**src/rtl/fp_exception_int_ctrl.sv**
```systemverilog
// FPU exception interrupt controller: gathers the six exception flags into pending/sticky state,
// masks and prioritises them, and runs the irq -> ack -> eoi handshake with the machine sequencer.
module fp_exception_int_ctrl #(
  parameter int                     PC_WIDTH      = 32,
  parameter logic [PC_WIDTH-1:0]    VECTOR_BASE   = PC_WIDTH'(32'h0000_0100),
  parameter int                     VECTOR_STRIDE = 4
) (
  input  logic                clk,
  input  logic                interrupt_reset_n,
  input  logic                exc_valid,
  input  logic                SNaN,
  input  logic                QNaN,
  input  logic                div_by_zero,
  input  logic                overflow,
  input  logic                underflow,
  input  logic                inexact,
  input  logic                mask_we,
  input  logic [5:0]          mask_wdata,
  input  logic                status_clr,
  input  logic [5:0]          status_clr_data,
  input  logic                int_ack,
  input  logic                int_eoi,
  output logic                irq,
  output logic [2:0]          irq_cause,
  output logic [PC_WIDTH-1:0] irq_vector,
  output logic                in_service,
  output logic [5:0]          pending,
  output logic [5:0]          sticky_status,
  output logic [5:0]          overrun,
  output logic [5:0]          mask
);

  // Handshake: irq stays high in REQ until int_ack is seen at a rising edge; in_service stays
  // high in SERVICE until int_eoi is seen at a rising edge. Strobes outside those states are ignored.
  typedef enum logic [1:0] {
    IDLE    = 2'd0,
    REQ     = 2'd1,
    SERVICE = 2'd2
  } state_t;

  state_t              state_q;
  logic                irq_q;
  logic                in_service_q;
  logic [2:0]          cause_q;
  logic [PC_WIDTH-1:0] vector_q;
  logic [5:0]          pending_q, pending_d;
  logic [5:0]          sticky_q, sticky_d;
  logic [5:0]          overrun_q, overrun_d;
  logic [5:0]          mask_q, mask_d;

  logic [5:0] flags;
  logic [5:0] set_v;
  logic [5:0] clr_v;
  logic [5:0] ack_clr;
  logic [5:0] eligible;
  logic [2:0] best_code;
  logic       ack_fire;

  function automatic logic [5:0] cause_bit(input logic [2:0] c);
    logic [5:0] top;
    top = 6'b100000;
    return top >> (c - 3'd1);
  endfunction

  function automatic logic [PC_WIDTH-1:0] vec_of(input logic [2:0] c);
    logic [PC_WIDTH-1:0] idx;
    idx = PC_WIDTH'(c) - PC_WIDTH'(1);
    return VECTOR_BASE + idx * PC_WIDTH'(VECTOR_STRIDE);
  endfunction

  assign flags    = {SNaN, QNaN, div_by_zero, overflow, underflow, inexact};
  assign set_v    = exc_valid ? flags : 6'b000000;
  assign clr_v    = status_clr ? status_clr_data : 6'b000000;
  assign ack_fire = (state_q == REQ) && int_ack;
  assign ack_clr  = ack_fire ? cause_bit(cause_q) : 6'b000000;
  assign eligible = pending_q & ~mask_q;

  // A new flag always wins over an ack clear or a status clear landing on the same edge.
  always_comb begin
    pending_d = (pending_q & ~ack_clr) | set_v;
    sticky_d  = (sticky_q & ~clr_v) | set_v;
    overrun_d = (overrun_q & ~clr_v) | (set_v & pending_q & ~ack_clr);
    mask_d    = mask_we ? mask_wdata : mask_q;
  end

  always_comb begin
    best_code = 3'd0;
    for (int i = 0; i < 6; i++) begin
      if (eligible[i]) best_code = 3'(6 - i);
    end
  end

  always_ff @(posedge clk) begin
    if (!interrupt_reset_n) begin
      state_q      <= IDLE;
      irq_q        <= 1'b0;
      in_service_q <= 1'b0;
      cause_q      <= 3'd0;
      vector_q     <= '0;
      pending_q    <= 6'b000000;
      sticky_q     <= 6'b000000;
      overrun_q    <= 6'b000000;
      mask_q       <= 6'b111111;
    end else begin
      pending_q <= pending_d;
      sticky_q  <= sticky_d;
      overrun_q <= overrun_d;
      mask_q    <= mask_d;
      case (state_q)
        IDLE: begin
          if (eligible != 6'b000000) begin
            state_q  <= REQ;
            irq_q    <= 1'b1;
            cause_q  <= best_code;
            vector_q <= vec_of(best_code);
          end
        end
        REQ: begin
          if (int_ack) begin
            state_q      <= SERVICE;
            irq_q        <= 1'b0;
            in_service_q <= 1'b1;
          end
        end
        SERVICE: begin
          if (int_eoi) begin
            state_q      <= IDLE;
            in_service_q <= 1'b0;
            cause_q      <= 3'd0;
            vector_q     <= '0;
          end
        end
        default: begin
          state_q      <= IDLE;
          irq_q        <= 1'b0;
          in_service_q <= 1'b0;
          cause_q      <= 3'd0;
          vector_q     <= '0;
        end
      endcase
    end
  end

  assign irq           = irq_q;
  assign irq_cause     = cause_q;
  assign irq_vector    = vector_q;
  assign in_service    = in_service_q;
  assign pending       = pending_q;
  assign sticky_status = sticky_q;
  assign overrun       = overrun_q;
  assign mask          = mask_q;

endmodule

```
**config.mk**
```make
export PLATFORM = asap7
export DESIGN_NAME = fp_exception_int_ctrl
export DESIGN_NICKNAME = d
export VERILOG_FILES = /design/src/rtl/fp_exception_int_ctrl.sv
export SDC_FILE = /design/constraint.sdc
export NUM_CORES = 1
export LEC_CHECK = 0
export BUFFER_PORTS_ARGS = -buffer_cell BUFx2_ASAP7_75t_R
export CORE_ASPECT_RATIO = 0.9
export CORE_MARGIN = 1.5
export CORE_UTILIZATION = 53
export CORNER = BC
export DETAILED_ROUTE_END_ITERATION = 8
export PLACE_DENSITY_LB_ADDON = 0.08
export SYNTH_ARGS = -nofsm -noshare
export SYNTH_HDL_FRONTEND = slang
export SYNTH_SLANG_ARGS = --single-unit
```
**constraint.sdc**
```tcl
# times in ps, capacitances in fF
create_clock -name clk -period 380 [get_ports clk]
set_clock_uncertainty 20 [all_clocks]
set_input_delay 38 -clock clk [delete_from_list [all_inputs] [get_ports clk]]
set_output_delay 38 -clock clk [all_outputs]
set_load 3 [all_outputs]
```
**asap7_excerpts/config.mk**
```make
# From asap7/config.mk (excerpt)
# The design's config.mk overrides what is set with ?=.
export DONT_USE_CELLS          = *x1p*_ASAP7* *xp*_ASAP7*
export DONT_USE_CELLS          += SDF* ICG*
export MIN_ROUTING_LAYER       ?= M2
export MIN_CLK_ROUTING_LAYER   ?= M4
export MAX_ROUTING_LAYER       ?= M7
```
**asap7_excerpts/tech.lef**
```lef
# From asap7/lef/asap7_tech_1x_201209.lef (excerpt)
LAYER M1
  TYPE ROUTING ;
  DIRECTION VERTICAL ;
  PITCH 0.036 ;
  WIDTH 0.018 ;
END M1
LAYER M2
  TYPE ROUTING ;
  DIRECTION HORIZONTAL ;
  WIDTH 0.018 ;
  PITCH 0.045 0.036 ;
END M2
LAYER M3
  TYPE ROUTING ;
  DIRECTION VERTICAL ;
  PITCH 0.036 ;
  WIDTH 0.018 ;
END M3
LAYER M4
  TYPE ROUTING ;
  DIRECTION HORIZONTAL ;
  PITCH 0.048 ;
  WIDTH 0.024 ;
END M4
LAYER M5
  TYPE ROUTING ;
  DIRECTION VERTICAL ;
  PITCH 0.048 ;
  WIDTH 0.024 ;
END M5
LAYER M6
  TYPE ROUTING ;
  DIRECTION HORIZONTAL ;
  PITCH 0.064 ;
  WIDTH 0.032 ;
END M6
LAYER M7
  TYPE ROUTING ;
  DIRECTION VERTICAL ;
  PITCH 0.064 ;
  WIDTH 0.032 ;
  TYPE ROUTING ;
  DIRECTION VERTICAL ;
END M7
# From asap7/lef/asap7sc7p5t_28_R_1x_220121a.lef (excerpt)
SITE asap7sc7p5t
  CLASS CORE ;
  SIZE 0.054 BY 0.270 ;
END asap7sc7p5t
```
**asap7_excerpts/setRC.tcl**
```tcl
# From asap7/setRC.tcl (excerpt)
# kohm/um and fF/um, for estimates until the routed wires are extracted.
set_layer_rc -layer M2 -resistance 4.62311E-02 -capacitance 1.84542E-01
set_layer_rc -layer M3 -resistance 3.63251E-02 -capacitance 1.53955E-01
set_layer_rc -layer M4 -resistance 2.03083E-02 -capacitance 1.89434E-01
set_layer_rc -layer M5 -resistance 1.93005E-02 -capacitance 1.71593E-01
set_layer_rc -layer M6 -resistance 1.18619E-02 -capacitance 1.76146E-01
set_layer_rc -layer M7 -resistance 1.25311E-02 -capacitance 1.47030E-01
set_wire_rc -signal -resistance 3.23151E-02 -capacitance 1.73323E-01
set_wire_rc -clock -resistance 5.13971E-02 -capacitance 1.44549E-01
```
**asap7_excerpts/cells.lib**
```liberty
/* An excerpt, not the whole library; the values are those that the flow read. Cells: for some kinds
   of gate, the type with the most total area after synthesis of the first run. It also covers part
   of the worst setup path after layout of the first run. Some of that path's arcs have their delay
   table, with only the index points near the path's slews and loads. Further tables are examples,
   with their first few index points only. All files have the units and conditions of the first.
   Everything else is left out. */
/* asap7/lib/NLDM/asap7sc7p5t_AO_RVT_FF_nldm_211120.lib.gz */
library (asap7sc7p5t_AO_RVT_FF_nldm_211120) {
  delay_model : table_lookup;
  capacitive_load_unit (1,ff);
  leakage_power_unit : "1pW";
  time_unit : "1ps";
  voltage_unit : "1V";
  nom_temperature : 0;
  nom_voltage : 0.77;
  operating_conditions (PVT_0P77V_0C) {
    process : 1;
    temperature : 0;
    voltage : 0.77;
  }
  cell (AOI21x1_ASAP7_75t_R) {
    area : 0.11664;
    leakage_power () {
      value : 80.7926;
    }
    pin (Y) {
      direction : output;
      function : "(!A1 * !B) + (!A2 * !B)";
      max_capacitance : 23.04;
    }
    pin (A1) {
      direction : input;
      capacitance : 1.23979;
    }
    pin (A2) {
      direction : input;
      capacitance : 1.08977;
    }
    pin (B) {
      direction : input;
      capacitance : 1.24162;
    }
  }
}
/* asap7/lib/NLDM/asap7sc7p5t_INVBUF_RVT_FF_nldm_220122.lib.gz */
library (asap7sc7p5t_INVBUF_RVT_FF_nldm_211120) {
  lu_table_template (delay_template_7x7_x1) {
    variable_1 : input_net_transition;
    variable_2 : total_output_net_capacitance;
  }
  cell (BUFx2_ASAP7_75t_R) {
    area : 0.0729;
    leakage_power () {
      value : 86.9786;
    }
    pin (Y) {
      direction : output;
      function : "A";
      max_capacitance : 92.16;
      timing () {
        related_pin : "A";
        timing_sense : positive_unate;
        timing_type : combinational;
        cell_rise (delay_template_7x7_x1) {
          index_1 ("20, 40, 80");
          index_2 ("1.44, 2.88, 5.76");
          values ( \
            "17.1077, 19.4002, 23.4934", \
            "20.8177, 23.184, 27.2907", \
            "25.6039, 28.1015, 32.3042" \
          );
        }
      }
    }
    pin (A) {
      direction : input;
      capacitance : 0.577042;
    }
  }
  cell (INVx1_ASAP7_75t_R) {
    area : 0.04374;
    pin (Y) {
      direction : output;
      function : "!A";
      max_capacitance : 46.08;
      timing () {
        related_pin : "A";
        timing_sense : negative_unate;
        timing_type : combinational;
        cell_rise (delay_template_7x7_x1) {
          index_1 ("20, 40");
          index_2 ("0.72, 1.44, 2.88");
          values ( \
            "8.68634, 11.5546, 16.0743", \
            "11.5826, 15.3862, 21.4407" \
          );
        }
      }
    }
    pin (A) {
      direction : input;
      capacitance : 0.683716;
    }
  }
}
/* asap7/lib/NLDM/asap7sc7p5t_SIMPLE_RVT_FF_nldm_211120.lib.gz */
library (asap7sc7p5t_SIMPLE_RVT_FF_nldm_250407) {
  cell (AND2x2_ASAP7_75t_R) {
    area : 0.08748;
    cell_leakage_power : 91.3895;
    leakage_power () {
      value : 91.3895;
    }
    pin (Y) {
      direction : output;
      function : "(A * B)";
      max_capacitance : 92.16;
    }
    pin (A) {
      direction : input;
      capacitance : 0.565527;
    }
    pin (B) {
      direction : input;
      capacitance : 0.577011;
    }
  }
}
/* asap7/lib/NLDM/asap7sc7p5t_SEQ_RVT_FF_nldm_220123.lib */
library (asap7sc7p5t_SEQ_RVT_FF_nldm_220123) {
  lu_table_template (delay_template_7x7) {
    variable_1 : input_net_transition;
    variable_2 : total_output_net_capacitance;
  }
  power_lut_template (passive_power_template_7x1) {
    variable_1 : input_transition_time;
  }
  cell (DFFHQNx1_ASAP7_75t_R) {
    area : 0.2916;
    leakage_power () {
      value : 150.698;
    }
    pin (QN) {
      direction : output;
      function : "IQN";
      max_capacitance : 46.08;
      timing () {
        related_pin : "CLK";
        timing_sense : non_unate;
        timing_type : rising_edge;
        cell_fall (delay_template_7x7) {
          index_1 ("20, 40");
          index_2 ("1.44, 2.88, 5.76, 11.52");
          values ( \
            "40.0331, 45.8049, 54.6668, 69.46", \
            "43.9543, 49.7248, 58.5865, 73.3693" \
          );
        }
      }
    }
    pin (CLK) {
      direction : input;
      capacitance : 0.52201;
      internal_power () {
        when : "(!D * !QN)";
        fall_power (passive_power_template_7x1) {
          index_1 ("5, 10, 20");
          values ( \
            "0.729938, 0.724046, 0.718802" \
          );
        }
      }
    }
    pin (D) {
      direction : input;
      capacitance : 0.62135;
    }
    ff (IQN,IQNN) {
      clocked_on : "CLK";
      next_state : "!D";
    }
  }
}
```
After elaboration in Yosys (flattened, before gate mapping)

Index checks and enable logic that the tools add are counted.
W data, S select, Z words.

Shift-type cells: 1
Equal/unequal tests: 5
$add $sub $neg: 3
Reductions and logical operators: 7
Muxes and demuxes: 25
Bitwise operators: 15

Operators with widths:

| operator                | number |
|---|---|
| $pmux W32 S3            | 1 |
| $mux W32                | 2 |
| $and A6 B6 Y6           | 6 |
| $mux W3                 | 8 |
| $mux W6                 | 3 |
| $not A6 Y6              | 3 |
| $or A6 B6 Y6            | 3 |
| $reduce_and A3 Y1       | 4 |
| $add A10 B6 Y11 const A | 1 |
| $pmux W3 S3             | 1 |
| $mux W2                 | 3 |
| $ne A2 B2 Y1 const B    | 3 |
| $pmux W1 S3             | 2 |
| $pmux W2 S3             | 1 |
| $reduce_bool A6 Y1      | 1 |
| $shr A6 B3 Y6 const A   | 1 |
| $mux W1                 | 4 |
| $sub A3 B1 Y4 const B   | 1 |
| $not A1 Y1              | 3 |
| $sub A3 B1 Y3 const B   | 1 |
| $eq A2 B1 Y1 const B    | 1 |
| $eq A2 B2 Y1 const B    | 1 |
| $logic_not A2 Y1        | 1 |
| $logic_and A1 B1 Y1     | 1 |

Logic and storage cells: 65
Register bits: 63
Output and inout bits: 61
Input bits: 25

Depth between registers and ports, before layout

Gate-level depths: netlist of the first run.

Depth in word-level cells: 12
Gate-level depth with buffers: 5
Mapped depth without buffers: 5

Least setup slack after synthesis of the first run

No wires, ideal clock.

Kind: reg2reg
From: reg mask_q[2], in the netlist mask[2]
To: reg cause_q[1], in the netlist irq_cause[1]
Library setup time: 15.4 ps
Clock period less this slack: 180.9 ps
Data required time: 344.6 ps
Path buffers: 0
Stages on the path, launching flop included: 6
Arrival: 145.5 ps
Slack: 199.1 ps
Cells stage by stage: DFFHQNx1 INVx2 OA222x2 NAND2x1 AND4x2 AO32x1

Word-level cells in the longest chain between the ends: 8
Elaborated cells between the ends (all ways): 11
Those cells by class: 1 x eq/ne; 6 x mux; 2 x bitwise; 2 x reduce/logical

RTL lines:

| element                | line | source |
|---|---|---|
| start, declared        | 49   | `logic [5:0] mask_q, mask_d;` |
| start signal, assigned | 108  | `mask_q <= mask_d;` |
| $not A6 Y6 (*)         | 76   | `assign eligible = pending_q & ~mask_q;` |
| $and A6 B6 Y6 (*)      | 76   |  |
| $mux W3 (4 in a row)   | 89   | `if (eligible[i]) best_code = 3'(6 - i);` |
| $mux W3                | 111  | `if (eligible != 6'b000000) begin` |
| $pmux W3 S3            | 109  | `case (state_q)` |
| end signal, assigned   | 114  | `cause_q <= best_code;` |
| end, declared          | 44   | `logic [2:0] cause_q;` |

Mark *: on every way between the ends. The rest lies on a longest branch, timed or not. The select of a mux whose other input is x is not followed.
A chain may end at the register's enable or synchronous reset.

Worst setup path after layout of the first run

From: reg cause_q[0], in the netlist irq_cause[0]
To: out irq_cause[0]

RTL lines:

| element       | line | source |
|---|---|---|
| end, declared | 24   | `output logic [2:0] irq_cause,` |

No word-level cell between the ends.

Cells and area after synthesis of the first run, for the excerpt's cell types

Cells by type:

| cell type        | number | total area (um^2) |
|---|---|---|
| DFFHQNx1         | 36     | 10.498 |
| BUFx2            | 33     | 2.406 |
| AOI21x1          | 18     | 2.100 |
| AND2x2           | 19     | 1.662 |
| INVx1            | 34     | 1.487 |
| other types (23) | 81     | 8.077 |
| total            | 221    | 26.229 |

Cell delays on the worst setup path of the routed design of the first run

With extracted wires. A load is pins plus wire; the timer also models wire resistance, so a delay can differ from the table's value at that load.

Kind: reg2out
Launch clock arrival: 37.7 ps

Arc by arc:

| cell type | timing arc | edge in and out | input wire delay (ps) | input slew (ps) | load capacitance (fF) | arc delay (ps) | arrival at the output (ps) |
|---|---|---|---|---|---|---|---|
| DFFHQNx1  | CLK to QN  | rise to fall    | 0.0                   | 23.6            | 3.65                  | 48.7           | 86.4 |
| INVx1     | A to Y     | fall to rise    | 0.4                   | 29.4            | 2.12                  | 15.8           | 102.5 |
| BUFx2     | A to Y     | rise to rise    | 0.3                   | 20.2            | 3.42                  | 20.0           | 122.7 |

Arrival: 123.3 ps
Data required time: 322.0 ps
Slack: 198.7 ps

==> flow_summary.json, run 1 <==
{
  "path_class": "reg2out",
  "synth.largest_area_cell": "DFFHQNx1",
  "grt_first_pass_wirelength_um": 801,
  "initial_utilization_pct": 54.7,
  "cts_max_level": 2,
  "ant_nets": 0,
  "root_buffer": "BUFx2",
  "critPathArrivalTime_ps": 123,
  "first_pass_iters": 2,
  "maxCapViolations": 0,
  "cp_slowest_cell": "DFFHQNx1",
  "synthAdderAreaFrac_pct": 0,
  "whs_path_depth": 3,
  "synth_comb_area_leader": "compound AO/OA/AOI/OAI gates",
  "post_drt_wl_per_cell_um": 1.54,
  "drc": 0,
  "layout_min_cycle_time_ps": 181,
  "dr_wl_m3_um": 213,
  "final_core_util_pct": 68.3,
  "cts-buffers-inserted": 5,
  "cts_tree": "built",
  "synthXorXnorAreaFrac_pct": 0.667,
  "hold_viol": 0,
  "synth-simple-area-share_pct": 15.9,
  "wl_m4_um": 68,
  "netlist_top_cells_area": "DFFHQNx1 (40%), BUFx2 (9.2%), AOI21x1 (8.0%)",
  "synth_cell_types": 28,
  "top_layer": "M5",
  "end_kind": "primary output",
  "period_share_pct": 47.7,
  "hp-class": "in2reg",
  "ctsHoldBuffers": 6,
  "core_um2": 47.9,
  "via_per_inst": 5.66,
  "netlist_area_um2": 26.2,
  "hold_end": "sticky_status[3]$_SDFF_PN0_",
  "dp_cells": 320,
  "yosys_warnings": 1,
  "first_iter_violations": 55,
  "cts.sink_count": 36,
  "r2r_setup_slack_ps": 200,
  "grt_usage_pct": 6.31,
  "dieArea_um2": 101,
  "io_buffers": 60,
  "cp_top_family": "flip-flops",
  "grt_max_degree": 32,
  "required_ps": 322,
  "min_from": "status_clr_data[3]",
  "tns_ps": 0,
  "grt.overflow.total": 0,
  "grt_pass1_vias": 1792,
  "ioPinCount": 86,
  "mostFrequentLayoutCell": "BUFx2",
  "max-vdd-ir-drop_mv": 2.48,
  "synth_area_per_cell_um2": 0.119,
  "final_cell_mix": "BUFx2 (81), DFFHQNx1 (36), INVx1 (34)",
  "fmax_ghz": 5.52,
  "critPathMaxStageDelay_ps": 49,
  "setup_violations": 0,
  "num_rows": 24,
  "worst_slack_ps": 199,
  "path_buf_inv": 2,
  "die_x_um": 10.4,
  "postCtsSetupRepairBufs": 0,
  "drv_slew": 0,
  "nFillCells": 291,
  "p_leak_nw": 19.5,
  "synthCells": 221,
  "worst_pin_slew_ps": 93.5,
  "drive_above_1_share_pct": 45.3,
  "netlist.area_leader.share_pct": 40.0,
  "finalWirelength_um": 530,
  "rsz0062_at_grt": "no",
  "nNetsFinal": 320,
  "area.growth.synth_to_final_pct": 24.9,
  "power.density_mw_per_mm2": 10400,
  "num_vias": 1946,
  "die_y_um": 9.67,
  "rr_startpoint": "mask[2]$_SDFFE_PN1P_",
  "yosys_register_bits": 36,
  "cts_resized": 0,
  "timing.rr.end": "irq_vector[2]$_SDFFE_PN0P_",
  "clk_pin_slew_worst_paths_ps": 24,
  "cp-start-kind": "register",
  "hold_ws_ps": 1.78,
  "gp_congestion": 0.515,
  "num_antenna_cells": 0,
  "seq_area_frac_synth_pct": 40.0,
  "clk_latency_ps": 39,
  "final_cells": 344,
  "status": "completed",
  "dp_hpwl_um": 430,
  "crit_chain": "INVx1 -> BUFx2",
  "max_slew_margin_pct": 70.8,
  "cp_max_fo": 4,
  "wl_m2_um": 206,
  "ff2ff_path_depth": 5,
  "synth_compound_area_share_pct": 26.7,
  "ctsLongestPathBuffers": 2,
  "pre_cts_slack_ps": 198
}
==> layout make-up <==
class / count / area (um^2) / share of cell area (%)
tie: 25 / 1.09 / 3.34
multi-input combinational: 110 / 11.4 / 34.7
inverter: 41 / 1.92 / 5.87
sequential: 36 / 10.5 / 32.0
clock buffer: 8 / 0.948 / 2.89
timing repair buffer: 76 / 5.54 / 16.9
tap: 48 / 1.40 / 4.27
==> Yosys cell counts, drive strengths merged <==
cell	instances
AOI21	18
OR2	1
AO221	1
OR3	1
OA222	2
BUF	33
AND4	3
OAI21	6
AND2	20
AND3	3
DFFHQN	36
TIELO	1
AO21	12
AND5	1
OA22	1
OA211	1
AO32	6
AOI22	1
NAND2	15
OA21	15
XNOR2	1
NOR2	2
INV	41
==> state kept, by name (all words and copies together) (netlist names) <==
| signal | flops |
|---|---|
| irq_cause | 3 |
| mask | 6 |
| sticky_status | 6 |
| state_q | 2 |
| overrun | 6 |
| irq | 1 |
| irq_vector | 5 |
| in_service | 1 |
| pending | 6 |
==> per-stage QoR <==
stage,area [um^2],power [mW]
floorplan,27.3,0.220
global placement,30.6,0.234
detailed placement,30.6,0.234
CTS,32.0,0.339
global route,32.8,0.349
finish,32.8,0.340
==> metal layers <==
metal | global-route usage (%) | vias to the layer above
M1 | - | 808
M7 | 0 | -
M5 | 3.02 | 0
M6 | 0 | 0
M4 | 4.45 | 45
M3 | 10.5 | 137
M2 | 13.3 | 956
==> worst register-to-register path: stages (launching register included) <==
cell,delay (ps)
DFFHQNx1,51
INVx2,10
OA222x2,27
NAND2x1,12
AND4x2,33
AO32x1,20
==> where the power goes <==
group          leakage [nW]  internal (mW)  total, mW  switching [mW]
logic                  13.1         0.0315     0.0711          0.0395
registers              5.69          0.153      0.161         0.00769
clock network         0.761         0.0594      0.108          0.0485
==> how the worst max path moves through the flow <==
stage | end | depth (start not counted) | slack [ps] | from
after CTS | irq_cause[1] | 2 | 198 | irq_cause[1]$_SDFFE_PN0P_
after global routing | irq_cause[0] | 2 | 192 | irq_cause[0]$_SDFFE_PN0P_
after detailed placement | irq_cause[1]$_SDFFE_PN0P_ | 4 | 198 | interrupt_reset_n
final | irq_cause[0] | 2 | 199 | irq_cause[0]$_SDFFE_PN0P_
after global placement | irq_vector[2]$_SDFFE_PN0P_ | 4 | 199 | interrupt_reset_n
after floorplan | irq_cause[1]$_SDFFE_PN0P_ | 5 | 199 | mask[2]$_SDFFE_PN1P_
==> kinds of logic (layout without fill, tap and decap cells) <==
family                    count (synthesis)  after routing
AOI/OAI and AO/OA                        63             63
xor gates and xnor gates                  1              1
buffers and inverters                    74            125
DFF                                      36             36
other                                     1             25
and+or+nand+nor                          46             46
No activity file was read; power rests on OpenSTA's default activity.
==> inputs of run 2 (changes only) <==
--- a/config.mk
+++ b/config.mk
@@ -8,7 +8,7 @@
 export BUFFER_PORTS_ARGS = -buffer_cell BUFx2_ASAP7_75t_R
 export CORE_ASPECT_RATIO = 0.9
 export CORE_MARGIN = 1.5
-export CORE_UTILIZATION = 53
+export CORE_UTILIZATION = 49
 export CORNER = BC
 export DETAILED_ROUTE_END_ITERATION = 8
 export PLACE_DENSITY_LB_ADDON = 0.08
==> constraint.sdc (replaced) <==
# times in ps, capacitances in fF
create_clock -name clk -period 179 [get_ports clk]
set_clock_uncertainty 20 [all_clocks]
set_input_delay 17.9 -clock clk [delete_from_list [all_inputs] [get_ports clk]]
set_output_delay 17.9 -clock clk [all_outputs]
set_load 3 [all_outputs]
==> run 2 against run 1 <==
Effect of this change: worst hold slack got worse by 0.88 ps; largest power group unchanged; critical endpoint is now irq_cause[0]$_SDFFE_PN0P_; first-iteration DRC count is 65% lower; combinational power grew to 2.6 times the previous value; sequential share of layout area is 3.7 points lower; setup slack lost 190 ps.
==> flow_summary.json, run 2 (synthesis gave the netlist of run 1 again) <==
{
  "status": "completed",
  "crit_chain": "INVx2 -> OA222x2 -> NAND2x1 -> AND4x2 -> AO32x1",
  "area.growth.synth_to_final_pct": 41.4,
  "p_total_uw": 689,
  "hold_viol": 0,
  "die_y_um": 9.94,
  "cts.sink_count": 36,
  "finalWirelength_um": 589,
  "power.density_mw_per_mm2": 18600,
  "initial_utilization_pct": 50.7,
  "worst_pin_slew_ps": 58.1,
  "grt_first_pass_wirelength_um": 941,
  "setup_violations": 0,
  "dieArea_um2": 106,
  "clk_pin_slew_worst_paths_ps": 24,
  "maxCapViolations": 0,
  "cp_max_fo": 6,
  "nFillCells": 306,
  "max-vdd-ir-drop_mv": 4.15,
  "worst_slack_ps": 5.11,
  "nNetsFinal": 380,
  "hp-class": "in2reg",
  "final_cell_mix": "BUFx2 (134), DFFHQNx1 (35), INVx1 (34)",
  "final_core_util_pct": 71.6,
  "num_antenna_cells": 0,
  "root_buffer": "BUFx2",
  "num_rows": 25,
  "via_per_inst": 5.46,
  "grt.overflow.total": 0,
  "grt_usage_pct": 6.90,
  "post_drt_wl_per_cell_um": 1.45,
  "regArea_um2": 10.5,
  "ctsLongestPathBuffers": 2,
  "rsz0062_at_grt": "no",
  "cts_tree": "built",
  "grt_pass1_vias": 2180,
  "dr_wl_m3_um": 256,
  "path_class": "reg2reg",
  "num_vias": 2216,
  "die_x_um": 10.7,
  "gp_congestion": 0.521,
  "io_buffers": 60,
  "core_um2": 51.8,
  "period_share_pct": 97.1,
  "drc": 0,
  "wl_m2_um": 205,
  "fmax_ghz": 5.75,
  "drv_slew": 0,
  "cts-buffers-inserted": 5,
  "max_slew_margin_pct": 81.8,
  "dp_hpwl_um": 448,
  "drive_above_1_share_pct": 54.8,
  "multi_input_area_um2": 11.4,
  "p_leak_nw": 22.7,
  "ant_nets": 0,
  "clk_latency_ps": 37,
  "wl_m4_um": 80,
  "first_iter_violations": 19,
  "critPathArrivalTime_ps": 184,
  "hold_ws_ps": 0.905,
  "ioPinCount": 86,
  "cp_slowest_cell": "DFFHQNx2",
  "cp-start-kind": "register",
  "top_layer": "M5",
  "first_pass_iters": 3,
  "required_ps": 189,
  "layout_min_cycle_time_ps": 174,
  "grt_max_degree": 23,
  "critPathMaxStageDelay_ps": 51,
  "pre_cts_slack_ps": 2.31,
  "mostFrequentLayoutCell": "BUFx2",
  "end_kind": "register",
  "cts_max_level": 2
}
## run 2: path summary, 6_finish.rpt
check	startpoint	endpoint	slack [ps]	cells after the start
setup / recovery	mask[1]$_SDFFE_PN1P_	irq_cause[0]$_SDFFE_PN0P_	5	5
hold reg to reg	irq_vector[7]$_SDFFE_PN0P_	irq_vector[7]$_SDFFE_PN0P_	25	2
setup reg to reg	mask[1]$_SDFFE_PN1P_	irq_cause[0]$_SDFFE_PN0P_	5	5
hold / removal	status_clr_data[4]	overrun[4]$_SDFF_PN0_	0.9	5
## run 2: worst max-delay path: cells and delay by family (launching register included)
kind	cells	cell delay (ps)
AO/OA/AOI/OAI	2	44
buffers and inverters	1	7
flip-flops	1	51
AND/OR/NAND/NOR	2	44
## run 2: timing repair
action,4_1_cts,5_1_grt
hold buffers,67,0
hold endpoints to repair,28,0
resized for setup,0,1
setup endpoints to repair,0,4
setup buffers,0,1
## run 2: layout make-up
type | count | share of cell area [%]
well taps | 50 | 3.93
flip-flops and latches | 36 | 28.4
clock buffers | 8 | 1.69
multi-input cells | 110 | 30.6
repair buffers | 136 | 27.3
tie cells | 25 | 2.95
inverters | 41 | 5.19
## run 2: per-layer routing
layer / global-route usage, % / vias up
M1: - / 928
M3: 13.1 / 143
M7: 0 / -
M6: 0 / 0
M5: 3.11 / 0
M4: 4.13 / 51
M2: 13.5 / 1094
## run 2: power breakdown
| part | internal [mW] | switching [mW] | total, mW |
|---|---|---|---|
| logic | 0.0918 | 0.0944 | 0.186 |
| clock network | 0.0652 | 0.0983 | 0.164 |
| registers | 0.325 | 0.0142 | 0.339 |
## run 2: per-stage QoR
step | TNS, ps | instances | area [um^2]
2_1_floorplan | -2.25 | 245 | 27.3
3_3_place_gp | 0 | 330 | 31.5
3_5_place_dp | 0 | 330 | 31.5
4_1_cts | 0 | 405 | 37.0
5_1_grt | 0 | 406 | 37.1
6_report | 0 | 406 | 37.1
==> inputs of run 3 (changes only) <==
--- a/config.mk
+++ b/config.mk
@@ -10,6 +10,7 @@
 export CORE_MARGIN = 1.5
 export CORE_UTILIZATION = 49
 export CORNER = BC
+export CTS_BUF_LIST = BUFx8_ASAP7_75t_R BUFx16f_ASAP7_75t_R
 export DETAILED_ROUTE_END_ITERATION = 8
 export PLACE_DENSITY_LB_ADDON = 0.08
 export SYNTH_ARGS = -nofsm -noshare
==> run 3 against run 2 <==
Effect of this change: worst hold slack got worse by 0.22 ps; via count fell by 2.2%; critical path depth did not move; die area did not move; first-iteration DRC count fell by 5.3%; final cell count fell by 3.4%; sequential share of layout area rose by 0.38 points; register-to-register slack improved by 2 ps; highest routed layer unchanged.
==> flow_summary.json, run 3 (synthesis gave the netlist of run 1 again) <==
{
  "status": "completed",
  "design_area_um2": 36.5,
  "grt_pass1_vias": 2139,
  "cts_tree": "built",
  "tns_ps": 0,
  "critPathArrivalTime_ps": 181,
  "cts-buffers-inserted": 5,
  "layout_min_cycle_time_ps": 172,
  "area.growth.synth_to_final_pct": 39.3,
  "cts_max_level": 2,
  "clk_pin_slew_worst_paths_ps": 11,
  "multi_input_area_um2": 11.4,
  "core_um2": 51.8,
  "fmax_ghz": 5.82,
  "end_kind": "register",
  "ioPinCount": 86,
  "worst_pin_slew_ps": 56.0,
  "die_x_um": 10.7,
  "num_rows": 25,
  "drive_above_1_share_pct": 52.0,
  "cts.sink_count": 36,
  "postCtsSetupRepairBufs": 0,
  "required_ps": 188,
  "whs_path_depth": 3,
  "hp-class": "in2reg",
  "ant_nets": 0,
  "io_buffers": 60,
  "dieArea_um2": 106,
  "rsz0062_at_grt": "no",
  "root_buffer": "BUFx8",
  "nFillCells": 304,
  "dp_cells": 330,
  "via_per_inst": 5.53,
  "setup_violations": 0,
  "num_antenna_cells": 0,
  "placed_cell_area_um2": 31.5,
  "initial_utilization_pct": 50.7,
  "first_iter_violations": 18,
  "grt_first_pass_wirelength_um": 917,
  "cts_resized": 0,
  "hold_ws_ps": 0.685,
  "nNetsFinal": 366,
  "drv_slew": 0,
  "ctsLongestPathBuffers": 2,
  "maxCapViolations": 0,
  "die_y_um": 9.94,
  "p_leak_nw": 22.5,
  "period_share_pct": 95.9,
  "num_vias": 2168,
  "grt_max_degree": 23,
  "final_core_util_pct": 70.6,
  "first_pass_iters": 3,
  "final_cells": 392,
  "power.density_mw_per_mm2": 21300,
  "hold_viol": 0,
  "grt_usage_pct": 6.71,
  "cp_max_fo": 6,
  "cp-start-kind": "register",
  "regArea_um2": 10.5,
  "gp_congestion": 0.521,
  "clk_latency_ps": 36,
  "post_drt_wl_per_cell_um": 1.47,
  "max_slew_margin_pct": 82.5,
  "mostFrequentLayoutCell": "BUFx2",
  "finalWirelength_um": 576,
  "max-vdd-ir-drop_mv": 6.37,
  "path_class": "reg2reg",
  "final_cell_mix": "BUFx2 (114), INVx1 (36), DFFHQNx1 (36)",
  "ff2ff_path_depth": 5,
  "dp_hpwl_um": 448,
  "drc": 0,
  "grt.overflow.total": 0
}
-- run 3: changes by cell type in the layout (fill, tap and decap cells not counted) --
cell | before | now
BUFx2 | 134 | 114
DFFHQNx2 | 1 | 0
INVx1 | 34 | 36
BUFx3 | 8 | 7
BUFx8 | 0 | 6
BUFx4f | 1 | 0
DFFHQNx1 | 35 | 36
-- run 3: worst max-delay path, stage by stage, from the launching register on --
cell      delay (ps)
DFFHQNx1          49
INVx2              8
OA222x2           25
NAND2x1           11
AND4x2            33
AO32x1            20
-- run 3: through the flow --
step	power [mW]	setup slack, ps
after floorplan	0.468	-0.648
after global placement	0.503	3.53
after detailed placement	0.503	2.31
after CTS	0.779	6.52
after global routing	0.797	0.880
final	0.778	7.26
-- run 3: path summary, 6_finish.rpt --
check                                to  slack [ps]                       start
max           irq_cause[0]$_SDFFE_PN0P_           7        mask[1]$_SDFFE_PN1P_
min               pending[5]$_SDFF_PN0_         0.7                   exc_valid
max reg2reg   irq_cause[0]$_SDFFE_PN0P_           7        mask[1]$_SDFFE_PN1P_
min reg2reg  irq_vector[7]$_SDFFE_PN0P_          25  irq_vector[7]$_SDFFE_PN0P_
-- run 3: routing by layer --
layer	GRT usage [%]	up-vias	share of wire (%)	wire length [um]
M7	0	-	0	0
M5	3.19	0	8.2	47
M1	-	900	-	-
M2	13.1	1074	36	207
M4	3.90	51	12	71
M6	0	0	0	0
M3	12.7	143	43	249
-- run 3: cell type report --
type	instances	area share, %
clock buffers	6	2.87
clock inverters	2	0.239
inverters	41	5.27
multi-input cells	110	31.1
flip-flops and latches	36	28.7
well taps	50	3.99
tie cells	25	2.99
repair buffers	122	24.8
-- run 3: timing repair --
item / CTS / global route
hold buffers: 54 / 0
hold endpoints to repair: 27 / 0
endpoints found under the setup margin: 0 / 0
-- run 3: report_power, final --
part | internal [mW] | total [mW] | switching [mW]
Combinational | 0.0865 | 0.179 | 0.0926
Clock | 0.154 | 0.257 | 0.103
Sequential | 0.328 | 0.342 | 0.0142
Total | 0.568 | 0.778 | 0.210
